## src/rtl/commit_monitor.sv

```systemverilog
// commit_monitor: retired-stream continuity, hang and alignment checker with counters and a PC trace FIFO.
module commit_monitor #(
  parameter int PC_WIDTH = 32,
  parameter int DEPTH    = 8,
  parameter int TIMEOUT  = 1024
) (
  input  logic                clk_i,
  input  logic                rst,
  input  logic                clear_i,
  input  logic                commit_i,
  input  logic [PC_WIDTH-1:0] commit_pc_i,
  input  logic [PC_WIDTH-1:0] commit_pre_pc_i,
  output logic                trace_valid_o,
  input  logic                trace_ready_i,
  output logic [PC_WIDTH-1:0] trace_pc_o,
  output logic [PC_WIDTH-1:0] trace_npc_o,
  output logic [31:0]         trace_seq_o,
  output logic [31:0]         retired_cnt_o,
  output logic [31:0]         cycle_cnt_o,
  output logic                err_o,
  output logic [1:0]          err_code_o,
  output logic [PC_WIDTH-1:0] err_pc_o,
  output logic                overflow_o
);
  localparam int AW = $clog2(DEPTH);
  localparam int IW = $clog2(TIMEOUT);
  localparam int EW = 2 * PC_WIDTH + 32;
  typedef enum logic [1:0] {IDLE, RUN, HALT} state_t;
  state_t              state;
  logic [EW-1:0]       mem [DEPTH];
  logic [AW:0]         wr_ptr, rd_ptr;
  logic [PC_WIDTH-1:0] exp_pc, last_pc;
  logic [IW-1:0]       idle;
  logic                empty, full, pop, acc, push, mis, brk, hang;
  assign empty = wr_ptr == rd_ptr;
  assign full  = (wr_ptr[AW] != rd_ptr[AW]) && (wr_ptr[AW-1:0] == rd_ptr[AW-1:0]);
  assign pop   = !empty && trace_ready_i;
  assign acc   = commit_i && state != HALT;
  assign push  = acc && (!full || pop);
  assign mis   = commit_pc_i[1:0] != 2'b00;
  assign brk   = state == RUN && commit_pc_i != exp_pc;
  assign hang  = state == RUN && !commit_i && idle == IW'(TIMEOUT - 1);
  assign trace_valid_o = !empty;
  assign {trace_pc_o, trace_npc_o, trace_seq_o} = empty ? '0 : mem[rd_ptr[AW-1:0]];
  always_ff @(posedge clk_i)
    if (rst && !clear_i && push) mem[wr_ptr[AW-1:0]] <= {commit_pc_i, commit_pre_pc_i, retired_cnt_o};
  always_ff @(posedge clk_i or negedge rst)
    if (!rst) begin
      state         <= IDLE;
      wr_ptr        <= '0;
      rd_ptr        <= '0;
      exp_pc        <= '0;
      last_pc       <= '0;
      idle          <= '0;
      retired_cnt_o <= '0;
      cycle_cnt_o   <= '0;
      err_o         <= 1'b0;
      err_code_o    <= 2'b00;
      err_pc_o      <= '0;
      overflow_o    <= 1'b0;
    end else if (clear_i) begin
      state         <= IDLE;
      wr_ptr        <= '0;
      rd_ptr        <= '0;
      exp_pc        <= '0;
      last_pc       <= '0;
      idle          <= '0;
      retired_cnt_o <= '0;
      cycle_cnt_o   <= '0;
      err_o         <= 1'b0;
      err_code_o    <= 2'b00;
      err_pc_o      <= '0;
      overflow_o    <= 1'b0;
    end else begin
      if (pop) rd_ptr <= rd_ptr + 1'b1;
      if (push) wr_ptr <= wr_ptr + 1'b1;
      if (acc && full && !pop) overflow_o <= 1'b1;
      if (state == RUN) cycle_cnt_o <= cycle_cnt_o + 1'b1;
      // the offending commit is still counted and traced before halting
      if (acc) begin
        retired_cnt_o <= retired_cnt_o + 1'b1;
        last_pc       <= commit_pc_i;
        exp_pc        <= commit_pre_pc_i;
        idle          <= '0;
        state         <= (mis || brk) ? HALT : RUN;
        if (mis || brk) begin
          err_o      <= 1'b1;
          err_code_o <= mis ? 2'b11 : 2'b01;
          err_pc_o   <= commit_pc_i;
        end
      end else if (hang) begin
        err_o      <= 1'b1;
        err_code_o <= 2'b10;
        err_pc_o   <= last_pc;
        state      <= HALT;
      end else if (state == RUN) idle <= idle + 1'b1;
    end
endmodule
```

## config.mk

```make
export PLATFORM = ihp-sg13g2
export DESIGN_NAME = commit_monitor
export DESIGN_NICKNAME = d
export VERILOG_FILES = /design/src/rtl/commit_monitor.sv
export SDC_FILE = /design/constraint.sdc
export NUM_CORES = 1
export LEC_CHECK = 0
export BUFFER_PORTS_ARGS = -buffer_cell sg13g2_buf_2
export CAP_MARGIN = 20
export CORE_UTILIZATION = 51
export CTS_BUF_LIST = sg13g2_buf_16
export CTS_CLUSTER_DIAMETER = 80
export DETAILED_ROUTE_END_ITERATION = 6
export PLACE_DENSITY_LB_ADDON = 0.25
export SLEW_MARGIN = 30
export SYNTH_ARGS = -nofsm -noshare
export SYNTH_HDL_FRONTEND = slang
export SYNTH_SLANG_ARGS = --single-unit
```

## constraint.sdc

```tcl
create_clock -name clk_i -period 1.63 [get_ports clk_i]
set_input_delay 0.326 -clock clk_i [delete_from_list [all_inputs] [get_ports clk_i]]
set_output_delay 0.326 -clock clk_i [all_outputs]
set_load 0.01 [all_outputs]
```

==> results of run 1 <==
[final cells by class]
cell class / count / area [sq um]
Fill cell: 6758 / 53800
Clock inverter: 7 / 56.2
Clock buffer: 177 / 8030
Sequential cell: 952 / 46600
Tie cell: 768 / 5570
Multi-Input combinational cell: 1890 / 30800
Timing Repair Buffer: 903 / 12900
Inverter: 27 / 158
[cells in the final DEF, fill, tap and decap left out, types with 2 or more instances in the layout]
master | Yosys | layout
and4_1 | 8 | 8
mux2_1 | 804 | 804
buf_16 | 5 | 270
dfrbpq_1 | 952 | 947
and2_1 | 16 | 15
inv_1 | 27 | 28
nand2_2 | 2 | 42
dfrbpq_2 | 0 | 5
xnor2_1 | 52 | 52
buf_1 | 175 | 314
nor2_2 | 2 | 3
inv_4 | 0 | 5
nand2_1 | 350 | 310
mux4_1 | 192 | 192
nor2_1 | 91 | 90
tiehi | 1 | 768
a22oi_1 | 2 | 2
a21oi_1 | 169 | 82
nor2b_1 | 39 | 39
nand3_1 | 20 | 20
buf_8 | 54 | 108
or3_1 | 2 | 2
nor4_1 | 10 | 8
nor3_2 | 1 | 4
nand4_1 | 16 | 16
buf_2 | 47 | 327
nor4_2 | 9 | 11
o21ai_1 | 10 | 10
and3_1 | 3 | 2
nand3b_1 | 7 | 7
xor2_1 | 55 | 55
buf_4 | 59 | 61
a21oi_2 | 1 | 88
nor3_1 | 23 | 20
[cells by family (layout without fill, tap and decap cells)]
logic type,after synthesis,after routing,synth area share (%)
AO/OA/AOI/OAI,184,184,2.09
buffers and inverters,367,1114,5.19
flip-flops,952,952,57.6
other,1,768,0.00897
multiplexers,996,996,27.1
AND/OR/NAND/NOR,603,603,6.10
XOR/XNOR,107,107,1.92
[report_power, final]
| part | switching [uW] | total, uW | internal, uW |
|---|---|---|---|
| clock network | 7500 | 23300 | 15800 |
| logic | 4210 | 11400 | 7230 |
| registers | 776 | 35500 | 34700 |
[through the flow]
step | util [%] | cell area [sq um] | TNS [ns]
6_report | 65.9 | 104000 | -15.58
5_1_grt | 65.9 | 104000 | -68.66
4_1_cts | 64.1 | 101000 | -23.98
3_5_place_dp | 58.0 | 91700 | -17.53
3_3_place_gp | 58.0 | 91700 | -16.45
2_1_floorplan | - | 86500 | 0
[worst max-delay path by stage]
| stage | end | from | depth (start not counted) |
|---|---|---|---|
| finish | trace_pc_o[10] | rd_ptr[2]$_DFFE_PN0P_ | 8 |
| global route | trace_pc_o[10] | rd_ptr[2]$_DFFE_PN0P_ | 8 |
| CTS | trace_npc_o[11] | rd_ptr[0]$_DFFE_PN0P_ | 8 |
| detailed placement | mem[0][78]$_DFFE_PP_ | commit_i | 9 |
| global placement | mem[0][80]$_DFFE_PP_ | commit_i | 9 |
| floorplan | err_pc_o[28]$_DFFE_PN0P_ | commit_pc_i[17] | 9 |
[routing by layer]
| layer | up-vias | part of all wire, % | global-route usage [%] | routed length (um) |
|---|---|---|---|---|
| Metal1 | 14545 | - | - | - |
| Metal2 | 12726 | 54 | 25.5 | 85400 |
| Metal3 | 256 | 45 | 17.9 | 72100 |
| Metal4 | 13 | 1.2 | 0.195 | 1970 |
| Metal5 | - | 0.061 | 0 | 97 |
[sequential cells by signal, indices dropped and copies added, names as in the netlist]
register / cells
cycle_cnt_o: 32
err_code_o: 2
err_o: 1
err_pc_o: 32
exp_pc: 32
idle: 10
last_pc: 32
mem: 768
overflow_o: 1
rd_ptr: 4
retired_cnt_o: 32
state: 2
wr_ptr: 4
[timing repair]
| action | CTS | global route |
|---|---|---|
| setup buffers | 12 | 66 |
| gates resized for setup | 183 | 236 |
| setup endpoints to repair | 232 | 664 |
| pin swaps | 9 | 30 |
==> results.ini, run 1 <==
[worst_setup_path]
crit_slowest_cell = dfrbpq_2
timing.critical_path.mode_cell = buf_16
required_ns = 1.30
end_kind = output pin
arrival_ns = 1.51
reg2reg_to = mem[4][80]$_DFFE_PP_
crit_family = buffers and inverters
worst-path-buf-inv = 4
critPathLaunchType = register
crit_type = reg2out
rrSetupSlack_ns = -0.03
worst_path_largest_cell_delay_ns = 0.20
r2r-start = rd_ptr[2]$_DFFE_PN0P_
crit_fanout = 8
r2r_cells = 12
crit_chain = xnor2_1 > and3_2 > and2_2 > buf_16 > buf_16 > buf_1 > a21oi_2 > buf_2

[logic_synthesis]
synth_top_area_cell = dfrbpq_1
synth_top_area_share_pct = 57.6
synth-seq-area-share_pct = 57.6
synthCells = 3210
synth_area_sq_um = 80900
synth_common_cells = dfrbpq_1 (952), mux2_1 (804), nand2_1 (350)
synth_area_per_cell_sq_um = 25.2
yosysWarnings = 1
synthTopCellsByArea = dfrbpq_1 (58%), mux2_1 (18%), mux4_1 (9.0%)
synth_ff_type = dfrbpq_1
ys_ff_latch = 952
yosysMostFrequentCell = dfrbpq_1
ys_types = 37

[finish]
area_delta_synth_final_pct = 28.7
final_cells = 4724
final_nets = 4781
antenna_cells = 0
drive_gt1_share_pct = 19.7

[sta]
tightest_slew_ns = 0.311
holdWs_ns = 0.126
skew_ns = 0.00879
layout_min_cycle_time_ns = 1.84
drv_slew = 0
finalHoldViolations = 0
relSlewSlack_pct = 87.6
fin_crit_sh_pct = 113
setup_viol = 206
fin_ws_ns = -0.210
rsz0062_at_grt = true
drv_fanout = 1
fmax_ghz = 0.543

[clock_network]
htreeDepth = 5
clk_pin_slew_ns = 0.02
cts_sinks = 952
numCtsBuffers = 170
cts_tree = built
cts.path.max_buffers = 4
cts_root_buf = buf_16
hold_buffers = 0
clkLatencyLatePin_ns = 0.41

[route]
viasPerCell = 5.83
avgRoutedWirePerCell_um = 33.8
dr.pass1.iters = 5
drc = 0
dr_total_vias = 27540
drt_iter0_drc = 1162
antenna_left = 0
routed_wl_um = 160000

[min_path]
worstHoldPathCells = 2
min-delay-path-class = in2reg
min_to = mem[4][48]$_DFFE_PP_
hold_start = commit_pre_pc_i[16]

[placement]
port_buffers = 265
dpl.cell_count = 4464
gp_congestion = 0.515
hpwlAfterDp_um = 119000
pre_cts_slack_ns = -0.143

[global_route]
grt_antenna_before_repair = 3
grt_usage_pct = 10.7
grt_pass1_wl_um = 235000
grt_start_max_net_pins = 17
overflow = 0
grt_pass1_vias = 29941

[pwr]
fin_total_pwr_uw = 70200
ir_drop_v = 0.0484
power.density_nw_per_um2 = 675
p_leak_uw = 4.29

[floorplanning]
io_pins = 266
die_y_um = 433
dieArea_sq_um = 188000
die_x_um = 433
initial_core_util_pct = 51.2
tap-cell-count = 0
core_sq_um = 158000
rows = 105

[outcome]
violations = max-fanout violations, negative setup slack
status = finished with violations

[flow_run]
drv_cap = 0

Power figures use the tool's default switching activity.
==> run 2: changes to the inputs <==
--- a/config.mk
+++ b/config.mk
@@ -5,12 +5,12 @@
 export SDC_FILE = /design/constraint.sdc
 export NUM_CORES = 1
 export LEC_CHECK = 0
-export BUFFER_PORTS_ARGS = -buffer_cell sg13g2_buf_2
 export CAP_MARGIN = 20
 export CORE_UTILIZATION = 51
 export CTS_BUF_LIST = sg13g2_buf_16
 export CTS_CLUSTER_DIAMETER = 80
 export DETAILED_ROUTE_END_ITERATION = 6
+export DONT_BUFFER_PORTS = 1
 export PLACE_DENSITY_LB_ADDON = 0.25
 export SLEW_MARGIN = 30
 export SYNTH_ARGS = -nofsm -noshare
==> run 2 against run 1 <==
Hold slack worse by 0.085 ns. Register-to-register slack lost 0.03 ns. Highest routed layer unchanged. Sequential power barely moved. The flow still finishes with violations (max-fanout violations, negative setup slack). Core utilization decreased by 0.33 points. Largest power group unchanged. Fmax is 3.7% higher.
==> results.ini, run 2 (synthesized netlist as in run 1, its figures left out) <==
[finish]
multiInputGateArea_sq_um = 30600
fillers = 6685
final_nets = 4538
final_util_pct = 65.6
largest_reg_flops = 768
final_cells = 4489
register_area_sq_um = 46600
drive_gt1_share_pct = 14.9
layout_common_cells = dfrbpq_1 (948), mux2_1 (804), tiehi (768)
final_common_cell = dfrbpq_1
area_delta_synth_final_pct = 28.0

[clock_network]
cts_tree = built
cts.path.max_buffers = 4
clkLatencyLatePin_ns = 0.40
numCtsBuffers = 171
cts_sinks = 952
cts_root_buf = buf_16
clk_pin_slew_ns = 0.02
htreeDepth = 5

[floorplanning]
dieArea_sq_um = 188000
die_x_um = 433
tap-cell-count = 0
core_sq_um = 158000
die_y_um = 433
io_pins = 266
initial_core_util_pct = 51.2
rows = 105

[worst_setup_path]
required_ns = 1.30
r2r-start = rd_ptr[0]$_DFFE_PN0P_
arrival_ns = 1.45
reg2reg_to = mem[1][50]$_DFFE_PP_
rrSetupSlack_ns = -0.06
end_kind = output pin
crit_type = reg2out
r2r_cells = 12
critPathLaunchType = register
crit_fanout = 7

[global_route]
overflow = 0
grt_antenna_before_repair = 4
grt_pass1_vias = 28737
grt_start_max_net_pins = 186
grt_usage_pct = 10.9
grt_pass1_wl_um = 235000

[sta]
fin_crit_sh_pct = 109
tightest_slew_ns = 0.323
holdWs_ns = 0.0406
setup_viol = 415
drv_fanout = 1
skew_ns = 0.0103
fmax_ghz = 0.563
layout_min_cycle_time_ns = 1.78
finalHoldViolations = 0
rsz0062_at_grt = true
fin_ws_ns = -0.146
relSlewSlack_pct = 87.1
drv_slew = 0

[pwr]
power.density_nw_per_um2 = 676
ir_drop_v = 0.0448
fin_total_pwr_uw = 70100
p_leak_uw = 4.35

[route]
drc = 0
avgRoutedWirePerCell_um = 37.2
drt_iter0_drc = 1293
dr.pass1.iters = 5
routed_wl_um = 167000
viasPerCell = 6.04
antenna_left = 0
dr_total_vias = 27117

[placement]
dpl.cell_count = 4106
gp_congestion = 0.514
hpwlAfterDp_um = 112000
port_buffers = 0

[flow_run]
drv_cap = 0

[min_path]
min-delay-path-class = in2async

[outcome]
violations = max-fanout violations, negative setup slack
status = finished with violations

-- run 2: cell count changes in the layout (fill, tap and decap cells not counted), moves of 19 or more --
cell	previous run	this run
buf_2	327	61
buf_1	314	177
dlygate4sd3_1	0	129
nand2_1	310	334
nand2_2	42	18
buf_8	108	127
-- run 2: per-layer routing --
layer	vias to the layer above	wire length (um)	track usage (%)
Metal3	303	74800	18.0
Metal1	14067	-	-
Metal2	12731	89700	26.3
Metal4	16	2240	0.0821
Metal5	-	156	0
-- run 2: worst max path at each step --
stage | startpoint | to | slack, ns | cells after the start
after floorplan | commit_pc_i[17] | err_pc_o[28]$_DFFE_PN0P_ | 0.08 | 9
after global placement | rst | mem[1][49]$_DFFE_PP_ | -0.37 | 8
after detailed placement | rst | mem[0][83]$_DFFE_PP_ | -0.39 | 6
after CTS | rd_ptr[0]$_DFFE_PN0P_ | trace_npc_o[9] | -0.25 | 8
after global routing | rd_ptr[0]$_DFFE_PN0P_ | trace_npc_o[19] | -0.35 | 8
final | rd_ptr[0]$_DFFE_PN0P_ | trace_npc_o[19] | -0.15 | 8
-- run 2: stage by stage --
| stage | worst slack, ns | cell area (sq um) | setup TNS, ns |
|---|---|---|---|
| floorplan | 0.0818 | 86500 | 0 |
| global placement | -0.372 | 89200 | -200.43 |
| detailed placement | -0.392 | 89200 | -205.21 |
| CTS | -0.252 | 100000 | -20.15 |
| global route | -0.349 | 104000 | -116.38 |
| finish | -0.146 | 104000 | -17.16 |
-- run 2: repair_timing --
item,CTS,global route
hold endpoints to repair,283,88
pin swaps,20,17
resized for setup,245,159
hold buffers,84,45
setup buffers,9,47
endpoints found under the setup margin,210,819
-- run 2: report_power, final --
part | switching [uW] | total [uW] | internal, uW
combinational | 4030 | 11000 | 7010
clock | 7580 | 23500 | 15900
sequential | 863 | 35600 | 34700
-- run 2: critical path, stage by stage (launching register included) --
cell      delay, ns
dfrbpq_2       0.24
xnor2_1        0.11
and3_2         0.15
and2_2         0.14
buf_16         0.10
buf_16         0.08
buf_1          0.09
buf_8          0.08
a21oi_2        0.05
-- run 2: cell type report --
type / count / area share (%)
clock buffer: 178 / 7.79
sequential: 952 / 45.0
antenna: 5 / 0.0263
tie: 768 / 5.38
timing repair buffer: 659 / 12.0
multi-input combinational: 1890 / 29.6
clock inverter: 10 / 0.0683
inverter: 27 / 0.156
==> run 3: changes to the inputs <==
--- a/config.mk
+++ b/config.mk
@@ -5,10 +5,12 @@
 export SDC_FILE = /design/constraint.sdc
 export NUM_CORES = 1
 export LEC_CHECK = 0
+export ABC_AREA = 1
 export CAP_MARGIN = 20
 export CORE_UTILIZATION = 51
 export CTS_BUF_LIST = sg13g2_buf_16
 export CTS_CLUSTER_DIAMETER = 80
+export CTS_CLUSTER_SIZE = 6
 export DETAILED_ROUTE_END_ITERATION = 6
 export DONT_BUFFER_PORTS = 1
 export PLACE_DENSITY_LB_ADDON = 0.25
==> run 3 against run 2 <==
The run still ends with max-fanout violations, negative setup slack unresolved. Via count rose by 40%. Combinational power rose by 49%. Sequential share of layout area fell by 2.6 points. Largest power group unchanged.
==> results.ini, run 3 <==
[sta]
fmax_ghz = 0.484
rsz0062_at_grt = true
tightest_slew_ns = 0.366
drv_slew = 0
finalHoldViolations = 0
fin_ws_ns = -0.438
setup_tns_ns = -56.71
skew_ns = 0.0106
drv_fanout = 1
fin_crit_sh_pct = 127
setup_viol = 565
relSlewSlack_pct = 85.4
layout_min_cycle_time_ns = 2.07

[logic_synthesis]
synthCells = 4455
yosysMostFrequentCell = dfrbpq_1
ys_types = 33
synth-seq-area-share_pct = 59.8
yosysWarnings = 1
synth_area_per_cell_sq_um = 17.5
synth_top_area_cell = dfrbpq_1
synth_ff_type = dfrbpq_1
ys_ff_latch = 952
synth_common_cells = dfrbpq_1 (952), nand2_1 (925), o21ai_1 (914)
synth_top_area_share_pct = 59.8
synthTopCellsByArea = dfrbpq_1 (60%), o21ai_1 (11%), nand2_1 (8.6%)
synth_area_sq_um = 77900

[global_route]
grt_start_max_net_pins = 186
grt_pass1_wl_um = 278000
grt_antenna_before_repair = 0
grt_usage_pct = 12.9
grt_pass1_vias = 36973
overflow = 0

[floorplanning]
tap-cell-count = 0
io_pins = 266
initial_core_util_pct = 51.3
die_y_um = 426
dieArea_sq_um = 181000
rows = 103
core_sq_um = 152000
die_x_um = 426

[finish]
final_nets = 6188
drive_gt1_share_pct = 19.7
finalInstanceArea_sq_um = 110000
antenna_cells = 0
area_delta_synth_final_pct = 41.0
largest_reg_flops = 768
final_util_pct = 72.3
final_common_cell = dfrbpq_1
layout_common_cells = dfrbpq_1 (942), o21ai_1 (914), nand2_1 (865)

[worst_setup_path]
crit_type = reg2out
required_ns = 1.30
critPathLaunchType = register
end_kind = output pin
worst_path_largest_cell_delay_ns = 0.29
arrival_ns = 1.74
crit_family = buffers and inverters
worst-path-buf-inv = 5
crit_slowest_cell = dfrbpq_2
crit_chain = nand2_2 > inv_4 > buf_16 > buf_16 > a221oi_1 > a221oi_1 > buf_2 > buf_4
crit_fanout = 8

[placement]
gp_congestion = 0.573
place_area_sq_um = 91100
hpwlAfterDp_um = 135000
port_buffers = 0

[route]
dr_total_vias = 37960
drt_iter0_drc = 2514
routed_wl_um = 196000
dr.pass1.iters = 5
drc = 0
avgRoutedWirePerCell_um = 31.9
antenna_left = 0
viasPerCell = 6.20

[clock_network]
numCtsBuffers = 209
cts.path.max_buffers = 4
cts_sinks = 952
cts_root_buf = buf_16
clk_pin_slew_ns = 0.02
cts_tree = built
htreeDepth = 5
clkLatencyLatePin_ns = 0.41

[min_path]
min-delay-path-class = in2async

[outcome]
violations = max-fanout violations, negative setup slack
status = finished with violations

[flow_run]
drv_cap = 0

[pwr]
p_leak_uw = 3.68
ir_drop_v = 0.0199
power.density_nw_per_um2 = 739
fin_total_pwr_uw = 81200

==> run 3: cell count changes in the layout (fill, tap and decap cells not counted), moves of 72 or more <==
cell and change:
dlygate4sd3_1 -115, mux4_1 -192, o21ai_1 +904, nor3_2 +72
buf_2 +137, mux2_1 -671, a21o_1 +100, inv_1 +214
nand2_1 +531, buf_1 +194, buf_8 +142, a221oi_1 +167
==> run 3: cell type report <==
cell class | instances | area, sq um
clock inverter | 10 | 65.3
timing repair buffer | 1075 | 18100
fill | 6104 | 42100
multi-input combinational | 2857 | 28600
clock buffer | 209 | 9480
inverter | 256 | 1460
tie | 768 | 5570
sequential | 952 | 46700
==> run 3: power breakdown <==
| group | switching (uW) | total [uW] | internal [uW] |
|---|---|---|---|
| clock network | 8140 | 26800 | 18600 |
| logic | 7610 | 16400 | 8800 |
| registers | 1360 | 38000 | 36700 |
| total | 17100 | 81200 | 64100 |
==> run 3: path summary, 6_finish.rpt <==
path	to	startpoint	depth (start not counted)	slack [ns]
max reg2reg	retired_cnt_o[23]$_DFFE_PN0P_	retired_cnt_o[1]$_DFFE_PN0P_	16	-0.37
min reg2reg	mem[4][8]$_DFFE_PP_	mem[4][8]$_DFFE_PP_	2	0.28
min	cycle_cnt_o[9]$_DFFE_PN0P_	rst	0	0.04
max	trace_npc_o[5]	rd_ptr[0]$_DFFE_PN0P_	8	-0.44
min in group clk_i	last_pc[12]$_DFFE_PN0P_	commit_pc_i[12]	2	0.08
max in group asynchronous	cycle_cnt_o[3]$_DFFE_PN0P_	rst	1	1.07
==> run 3: kinds of logic (layout without fill, tap and decap cells) <==
family,Yosys count,count (layout),synth area share (%)
AOI/OAI and AO/OA,1316,1316,17.1
buffers and inverters,645,1550,5.44
other,1,768,0.00931
DFF,952,952,59.8
xor gates and xnor gates,29,29,0.540
muxes,133,133,3.10
and+or+nand+nor,1379,1379,14.0
==> run 3: layer usage <==
layer	GRT usage [%]	vias to the layer above	wire length, um
Metal1	-	18609	-
Metal2	29.8	18009	97400
Metal3	22.1	1317	89400
Metal4	0.240	25	8290
Metal5	0.154	-	474
==> run 3: what timing repair did <==
item / CTS / global route
endpoints found under the hold margin: 50 / 6
resized for setup: 399 / 516
setup buffers: 85 / 149
pin swaps: 66 / 155
setup endpoints to repair: 426 / 912
hold buffers: 11 / 3
==> run 3: per-stage QoR <==
step,hold slack [ns],instances,setup slack [ns]
2_1_floorplan,0.266,5222,-0.278
3_3_place_gp,0.274,5724,-0.283
3_5_place_dp,0.278,5727,-0.691
4_1_cts,0.00159,6036,-0.398
5_1_grt,0.00783,6127,-0.585
6_report,0.0431,6127,-0.438
